$ cat config.mk
export PLATFORM = asap7
export DESIGN_NAME = servo_access_arbiter
export DESIGN_NICKNAME = d
export VERILOG_FILES = /design/src/rtl/game_pkg.sv /design/src/rtl/servo_access_arbiter_slew.sv /design/src/rtl/servo_access_arbiter.sv
export SDC_FILE = /design/constraint.sdc
export NUM_CORES = 1
export LEC_CHECK = 0
export ABC_AREA = 1
export BUFFER_PORTS_ARGS = -buffer_cell BUFx2_ASAP7_75t_R
export CELL_PAD_IN_SITES_DETAIL_PLACEMENT = 0
export CELL_PAD_IN_SITES_GLOBAL_PLACEMENT = 1
export CORE_UTILIZATION = 38
export CORNER = TC
export DETAILED_ROUTE_END_ITERATION = 7
export GPL_TIMING_DRIVEN = 0
export HOLD_SLACK_MARGIN = 6.0
export PLACE_DENSITY = 0.77
export SYNTH_ARGS = -nofsm -noshare
export SYNTH_HDL_FRONTEND = slang
export SYNTH_SLANG_ARGS = --single-unit
export TNS_END_PERCENT = 20
$ cat constraint.sdc
# times in ps, capacitances in fF
create_clock -name clk -period 570 [get_ports clk]
set_input_delay 28.5 -clock clk [delete_from_list [all_inputs] [get_ports clk]]
set_output_delay 28.5 -clock clk [all_outputs]
set_load 1 [all_outputs]
$ cat src/rtl/game_pkg.sv
// Shared constants and types for the servo ownership logic.
// Covers arbiter state encodings, requester indices and angle limits.
package game_pkg;

    typedef enum logic [1:0] {
        ARB_IDLE   = 2'd0,
        ARB_OWNED  = 2'd1,
        ARB_LINGER = 2'd2
    } arb_state_e;

    localparam int unsigned NUM_REQ = 3;
    localparam int unsigned REQ_EV1 = 0;
    localparam int unsigned REQ_EV2 = 1;
    localparam int unsigned REQ_P2  = 2;

    localparam logic [7:0] DEFAULT_ANGLE = 8'd90;
    localparam logic [7:0] MAX_ANGLE     = 8'd180;

    // Lowest set index wins; callers only use the result when r is non-zero.
    function automatic logic [1:0] first_req(input logic [NUM_REQ-1:0] r);
        if (r[REQ_EV1]) begin
            return 2'(REQ_EV1);
        end else if (r[REQ_EV2]) begin
            return 2'(REQ_EV2);
        end
        return 2'(REQ_P2);
    endfunction

    function automatic logic [7:0] clamp_angle(input logic [7:0] a, input logic [7:0] max_a);
        return (a > max_a) ? max_a : a;
    endfunction

endpackage

$ cat src/rtl/servo_access_arbiter_slew.sv
// Slew limiter: free-running step tick and a 1-degree-per-tick walk toward the target angle.
// settled is the registered compare of the walked angle against the target.
module servo_slew_limiter
    import game_pkg::*;
#(
    parameter int unsigned STEP_TICKS  = 50000,
    parameter logic [7:0]  RESET_ANGLE = DEFAULT_ANGLE
) (
    input  logic       clk,
    input  logic       rst_n,
    input  logic [7:0] target,
    output logic [7:0] angle_out,
    output logic       settled
);

    localparam int unsigned CntW = (STEP_TICKS > 1) ? $clog2(STEP_TICKS) : 1;
    localparam logic [CntW-1:0] CntMax = CntW'(STEP_TICKS - 1);

    logic [CntW-1:0] tick_cnt_q, tick_cnt_d;
    logic            tick;
    logic [7:0]      angle_q, angle_d;
    logic            settled_q;

    always_comb begin
        tick       = (tick_cnt_q == CntMax);
        tick_cnt_d = tick ? '0 : tick_cnt_q + CntW'(1);
        angle_d    = angle_q;
        if (tick) begin
            if (angle_q < target) begin
                angle_d = angle_q + 8'd1;
            end else if (angle_q > target) begin
                angle_d = angle_q - 8'd1;
            end
        end
    end

    always_ff @(posedge clk or negedge rst_n) begin
        if (!rst_n) begin
            tick_cnt_q <= '0;
            angle_q    <= RESET_ANGLE;
            settled_q  <= 1'b1;
        end else begin
            tick_cnt_q <= tick_cnt_d;
            angle_q    <= angle_d;
            settled_q  <= (angle_q == target);
        end
    end

    assign angle_out = angle_q;
    assign settled   = settled_q;

endmodule

$ cat src/rtl/servo_access_arbiter.sv
// Fixed-priority owner of the single servo with minimum hold time and a linger window.
// The granted requester's clamped angle feeds the slew limiter as its target.
module servo_access_arbiter #(
    parameter int unsigned STEP_TICKS    = 50000,
    parameter int unsigned MIN_HOLD_CYC  = 2500000,
    parameter logic [7:0]  DEFAULT_ANGLE = game_pkg::DEFAULT_ANGLE,
    parameter logic [7:0]  MAX_ANGLE     = game_pkg::MAX_ANGLE
) (
    input  logic       clk,
    input  logic       rst_n,
    input  logic [2:0] req,
    input  logic [7:0] angle0,
    input  logic [7:0] angle1,
    input  logic [7:0] angle2,
    output logic [2:0] grant,
    output logic [7:0] angle_out,
    output logic       settled,
    output logic       busy
);

    import game_pkg::*;

    localparam int unsigned HoldW = (MIN_HOLD_CYC > 1) ? $clog2(MIN_HOLD_CYC) : 1;
    localparam logic [HoldW-1:0] HoldLoad = HoldW'(MIN_HOLD_CYC - 1);

    arb_state_e       state_q, state_d;
    logic [1:0]       owner_q, owner_d;
    logic [2:0]       grant_q, grant_d;
    logic [HoldW-1:0] hold_q, hold_d;
    logic [7:0]       target_q, target_d;
    logic             busy_q;
    logic [2:0]       higher;
    logic [7:0]       owner_angle;

    // Arbitration: next state, owner and hold counter.
    always_comb begin
        state_d = state_q;
        owner_d = owner_q;
        hold_d  = (hold_q == '0) ? '0 : hold_q - HoldW'(1);
        higher  = req & ((3'b001 << owner_q) - 3'b001);

        case (state_q)
            ARB_IDLE: begin
                hold_d = '0;
                if (|req) begin
                    state_d = ARB_OWNED;
                    owner_d = first_req(req);
                    hold_d  = HoldLoad;
                end
            end
            ARB_OWNED, ARB_LINGER: begin
                if (|higher) begin
                    // Preemption ignores hold and wins over a same-cycle owner drop.
                    state_d = ARB_OWNED;
                    owner_d = first_req(req);
                    hold_d  = HoldLoad;
                end else if (req[owner_q]) begin
                    state_d = ARB_OWNED;
                end else if (hold_q != '0) begin
                    state_d = ARB_LINGER;
                end else if (|req) begin
                    state_d = ARB_OWNED;
                    owner_d = first_req(req);
                    hold_d  = HoldLoad;
                end else begin
                    state_d = ARB_IDLE;
                    owner_d = '0;
                end
            end
            default: begin
                state_d = ARB_IDLE;
                owner_d = '0;
                hold_d  = '0;
            end
        endcase
    end

    always_comb begin
        owner_angle = angle2;
        case (owner_d)
            2'(REQ_EV1): owner_angle = angle0;
            2'(REQ_EV2): owner_angle = angle1;
            default:     owner_angle = angle2;
        endcase
    end

    // Linger keeps the last sampled target and the current grant.
    always_comb begin
        target_d = DEFAULT_ANGLE;
        grant_d  = '0;
        case (state_d)
            ARB_OWNED: begin
                target_d = clamp_angle(owner_angle, MAX_ANGLE);
                grant_d  = 3'b001 << owner_d;
            end
            ARB_LINGER: begin
                target_d = target_q;
                grant_d  = grant_q;
            end
            default: begin
                target_d = DEFAULT_ANGLE;
                grant_d  = '0;
            end
        endcase
    end

    always_ff @(posedge clk or negedge rst_n) begin
        if (!rst_n) begin
            state_q  <= ARB_IDLE;
            owner_q  <= '0;
            grant_q  <= '0;
            hold_q   <= '0;
            target_q <= DEFAULT_ANGLE;
            busy_q   <= 1'b0;
        end else begin
            state_q  <= state_d;
            owner_q  <= owner_d;
            grant_q  <= grant_d;
            hold_q   <= hold_d;
            target_q <= target_d;
            busy_q   <= (state_d != ARB_IDLE);
        end
    end

    servo_slew_limiter #(
        .STEP_TICKS  (STEP_TICKS),
        .RESET_ANGLE (DEFAULT_ANGLE)
    ) u_slew (
        .clk       (clk),
        .rst_n     (rst_n),
        .target    (target_q),
        .angle_out (angle_out),
        .settled   (settled)
    );

    assign grant = grant_q;
    assign busy  = busy_q;

endmodule

Word-level counts from Yosys, hierarchy flattened
Index checks and enable logic that the tools add are counted.
{"block": "totals", "regBits": 63, "input_bits": 29, "output_inout_bits": 13, "elab_cells": 81}
{"block": "op_classes", "addsub": 5, "magnitude_cmp": 4, "n_eq_ne": 7, "shifts": 2, "mux": 43, "bitwise": 1, "n_reduce_logical": 10}
{"cell": "$mux W22", "n": 6}
{"cell": "$pmux W22 S2", "n": 1}
{"cell": "$pmux W8 S2", "n": 2}
{"cell": "$mux W2", "n": 14}
{"cell": "$mux W8", "n": 3}
{"cell": "$logic_not A22 Y1", "n": 1}
{"cell": "$reduce_bool A22 Y1", "n": 1}
{"cell": "$sub A22 B1 Y22 const B", "n": 1}
{"cell": "$add A16 B1 Y16 const B", "n": 1}
{"cell": "$eq A16 B16 Y1 const B", "n": 1}
{"cell": "$mux W16", "n": 1}
{"cell": "$mux W1", "n": 12}
{"cell": "$add A8 B1 Y8 const B", "n": 1}
{"cell": "$eq A8 B8 Y1", "n": 1}
{"cell": "$gt A8 B8 Y1", "n": 1}
{"cell": "$gt A8 B8 Y1 const B", "n": 1}
{"cell": "$lt A8 B8 Y1", "n": 1}
{"cell": "$pmux W2 S2", "n": 2}
{"cell": "$sub A8 B1 Y8 const B", "n": 1}
{"cell": "$eq A2 B1 Y1 const B", "n": 3}
{"cell": "$pmux W3 S2", "n": 1}
{"cell": "$reduce_or A3 Y1", "n": 2}
{"cell": "$shl A1 B2 Y3 const A", "n": 2}
{"cell": "$eq A2 B2 Y1 const B", "n": 2}
{"cell": "8 further kinds", "n": 10}

Longest topological paths before layout
{"block": "depth", "ltp_word": 18, "ltp_mapped": 19, "depth_no_buf": 19}

By module
From an unflattened synthesis, not the netlist that was laid out.
{"block": "hier_totals", "cells_unflattened": 531, "area_unflattened_um2": 68.176}
{"mod": "servo_access_arbiter", "n_inst": 1, "cells_per_inst": 319, "area_per_inst_um2": 40.051}
{"mod": "servo_slew_limiter", "n_inst": 1, "cells_per_inst": 212, "area_per_inst_um2": 28.125}

Worst setup path before layout
No wires, ideal clock.
{"block": "synth_timing", "path_kind": "register to register", "start": "reg u_slew.angle_q[6], in the netlist u_slew.angle_out[6]", "end": "reg u_slew.angle_q[7], in the netlist u_slew.angle_out[7]", "arrival_time_ps": 464.1, "required_time_ps": 551.1, "slack_ps": 87.0, "stages_incl_launch_ff": 19, "n_path_buf": 0, "synth_period_minus_slack_ps": 483.0, "cell_sequence": "DFFASRHQNx1 INVx1 AO22x1 AOI211x1 AND3x1 NAND2x1 NAND2x2 FAx1 INVx1 FAx1 INVx1 OR3x1 AO21x1 AND2x2 INVx1 NAND3x1 AOI21x1 NAND2x1 XOR2x2"}
{"block": "synth_between", "elab_chain_len": 3, "word_cells_on_any_way": 8, "classes_between": "2 x add/sub; 2 x order compare; 2 x mux; 2 x reduce/logical"}
{"element": "from (decl)", "line_no": "servo_access_arbiter_slew.sv:21", "source": "logic [7:0] angle_q, angle_d;"}
{"element": "from (signal assigned)", "line_no": "servo_access_arbiter_slew.sv:44", "source": "angle_q <= angle_d;"}
{"element": "$sub A8 B1 Y8 (tied with other cells)", "line_no": "servo_access_arbiter_slew.sv:32", "source": "angle_d = angle_q - 8'd1;"}
{"element": "$mux W8 or $reduce_bool A2 Y1 (tied branches)"}
{"element": "$mux W8 or $reduce_and A2 Y1 (tied branches)"}
Several ways; a longest one is shown, not always the timed one. The select of a mux whose other input is x is not followed.
A chain may end at the register's enable or synchronous reset.

Worst setup path in the final report
Ends and elaborated chain as after synthesis.

==> key figures <==
Worst setup path
  • Critical Path Start Type: register
  • CP delay by family, top: simple AND/OR/NAND/NOR gates
  • Worst path max stage delay: ~75 ps
  • Data required, critical path: approximately 620 ps
  • Critical Path Slowest Stage Cell: DFFASRHQNx1
  • Worst R2R Path Depth: 18
  • Crit-path max FO: 9
  • Kind of end point of the critical path: register
  • R2r endpoint: u_slew.angle_out[7]
  • Setup crit start: u_slew.angle_out[6]
  • Worst R2R Start: u_slew.angle_out[6]
  • Worst Setup EP: u_slew.angle_out[7]
  • Reg-to-reg slack, setup: 51 ps
  • Cell depth of the worst setup path: 18
  • Crit path buffers/inverters: 4
  • Cells along the critical path: INVx1 > AO22x1 > AOI211x1 > AND3x1 > NAND2x1 > NAND2x2 > FAx1 > INVx1 > FAx1 > INVx1 > OR3x1 > AO21x1 > AND2x2 > INVx1 > NAND3x1 > AOI21x1 > NAND2x1 > XOR2x2
  • Crit path kind: reg2reg
  • CP Data Arrival Time: approximately 560 ps
  • CP dominant cell by count: INVx1

Placement
  • Pre-CTS setup slack: approximately 62 ps
  • GPL Wtd Cong: between 0.5 and 0.6
  • DP Area: 69.5 um^2
  • Hpwl dp: approximately 800 um
  • Count of input and output buffers: ~40

Clock tree
  • Worst skew pair latency: approximately 63 ps
  • Root Driver: BUFx4
  • Clk slew on worst S/H paths: between 20 and 25 ps
  • Clock Sinks: 63
  • CTS Buffer Depth: 2
  • TritonCTS Buffers: 9
  • CTS tree: built
  • Post-CTS setup buffer count: 0
  • CTS H-tree depth: 3
  • Post_cts resized: 0

GRT
  • Largest net degree at the start of global routing: 64
  • First-pass GRT wire length: around 1800 um
  • Gr ovfl total: 0
  • Total track usage: 0.0635
  • GR Util M3: 0.125
  • M4 Use GR: 0.0195
  • M2 Use GR: 0.138
  • Grt peak-use layer: M2
  • Number of global-route vias before repair: 3898

Synth
  • Yosys top cell area share: 0.391
  • Mean post-synth cell area: 0.133 um^2
  • Distinct cells, synth: 37
  • Most numerous cell in the Yosys netlist: INVx1
  • Synth warn: 1
  • Top cells by area, synth: DFFASRHQNx1 39%, NAND2x1 7.0%, NOR2x1 7.0%, AO21x1 5.3%, OAI21x1 5.0%
  • Post-synth top area cell: DFFASRHQNx1
  • Post-Syn Area: just over 60 um^2
  • #FFs+latches synth: 63
  • Most common flop cell mapped by yosys: DFFASRHQNx1
  • Cells after Synth: 459
  • Sequential share of the synthesized area: 0.391
  • Leading cell types by count after synthesis: 69 x INVx1, 63 x DFFASRHQNx1, 49 x NAND2x1, 49 x NOR2x1, 37 x AO21x1
  • Asr flop ratio synth: 1.00

Route
  • Starting DRT DRC Count: slightly above 50
  • Drt wl/cell: 1.54 um
  • Residual DRC: 0
  • DR vias/cell: 5.97
  • Vias: 4063
  • DRT Pass-1 Iters: 4
  • Routed Antenna Nets: 0
  • Total wire length: between 1000 and 1500 um

Timing
  • Post-route clock period utilization: 0.910
  • Final hold vios: 0
  • Fmax: about 1900 MHz
  • Final Slew Violations: 0
  • Final setup TNS: 0 ps
  • Final setup viols: 0
  • Fin crit period: slightly above 500 ps
  • Slew @ Worst Pin: 88.6 ps
  • RSZ-0062 raised after global routing: false
  • Final Skew: 4.32 ps
  • Final worst-path setup slack: around 51 ps
  • Slew HR: 0.723

Power and ir drop
  • Power Total: 0.000645 W
  • Power per cell area: approximately 9000 nW/um^2
  • Leak: 53.4 nW
  • Max IR drop VDD: ~2.2 mV

Die
  • Total core area: between 150 and 200 um^2
  • I/O pin count: 42
  • Initial Util: 0.389
  • Rows: 46
  • Die X: ~15 um
  • DIE AREA: ~220 um^2
  • Die extent in y: about 15 um

Cells and area
  • Final Cell Area: between 70 and 80 um^2
  • Share of cells above drive strength 1: 0.277
  • Synth-to-layout area growth: 19.0%
  • Number of diodes: 0
  • Nets: around 600

Hold path
  • Hold Path Class: in2reg

Flow run
  • Max-cap violations: 0

Status
  • Status: completed
## report_power, final
part,switching [W],internal [W]
registers,0.0000272,0.000145
logic,0.000211,0.000152
clock network,0.0000470,0.0000627
## worst min-delay path by stage
| stage | from | end | slack [ps] | cells past startpoint |
|---|---|---|---|---|
| after floorplan | rst_n | target_q[1] | 2 | 0 |
| after global placement | u_slew.tick_cnt_q[0] | u_slew.tick_cnt_q[0] | 52 | 0 |
| after detailed placement | u_slew.tick_cnt_q[0] | u_slew.tick_cnt_q[0] | 54 | 0 |
| after CTS | angle0[0] | target_q[0] | 7 | 5 |
| after global routing | angle0[3] | target_q[3] | 6 | 5 |
| final | angle0[4] | target_q[4] | 8 | 5 |
## cells by family after synthesis
family / synth area share
AND/OR/NAND/NOR: 0.254
AO/OA/AOI/OAI: 0.200
buffers and inverters: 0.0714
flip-flops: 0.391
XOR/XNOR: 0.0709
adder cells (fa/ha/maj): 0.0122
other: 0.000716
## cells in the final DEF (no fill, tap or decap), types with 5 or more instances in the layout
cell type    count
AND2x2          15
AND3x1          19
AO21x1          37
AOI21x1         24
BUFx2           56
BUFx4            9
DFFASRHQNx1     63
INVx1           69
INVx2            5
NAND2x1         49
NAND2x2          6
NOR2x1          49
NOR2x2           6
OA21x2          18
OAI21x1         26
OR3x1            7
TIEHIx1         63
XNOR2x2         10
XOR2x2          17
## sequential cells by signal, indices dropped and copies added, names as in the netlist
| name | cells |
|---|---|
| owner_q | 2 |
| target_q | 8 |
| hold_q | 22 |
| u_slew.tick_cnt_q | 16 |
| state_q | 2 |
| grant | 3 |
| u_slew.settled | 1 |
| busy | 1 |
| u_slew.angle_out | 8 |
## through the flow
stage,hold slack (ps),util,std cells
2_1_floorplan,1.83,-,521
3_3_place_gp,52.3,0.443,654
3_5_place_dp,53.6,0.443,654
4_1_cts,6.68,0.457,673
5_1_grt,6.47,0.463,681
6_report,8.05,0.463,681
## cell type report
class / instances / area [um^2]
Fill cell: 822 / 84.2
Tap cell: 92 / 2.68
Clock inverter: 1 / 0.0729
Inverter: 75 / 3.38
Multi-Input combinational cell: 310 / 32.8
Sequential cell: 63 / 23.9
Clock buffer: 15 / 1.92
Tie cell: 63 / 2.76
Timing Repair Buffer: 52 / 4.23
Buffer: 10 / 0.977
## tightest hold or removal path: stages
cell     delay (ps)
BUFx2            15
INVx1             8
OAI21x1          13
NOR2x2           11
AOI21x1          10
## layer usage
layer / part of all wire / wire length [um]
M6: 0 / 0
M3: 0.51 / 534
M4: 0.052 / 55
M7: 0 / 0
M2: 0.40 / 424
M5: 0.033 / 35
## what timing repair did
action / 4_1_cts / 5_1_grt
setup endpoints to repair: 0 / 0
endpoints found under the hold margin: 3 / 20
hold buffers: 3 / 6
Power figures use the tool's default switching activity.
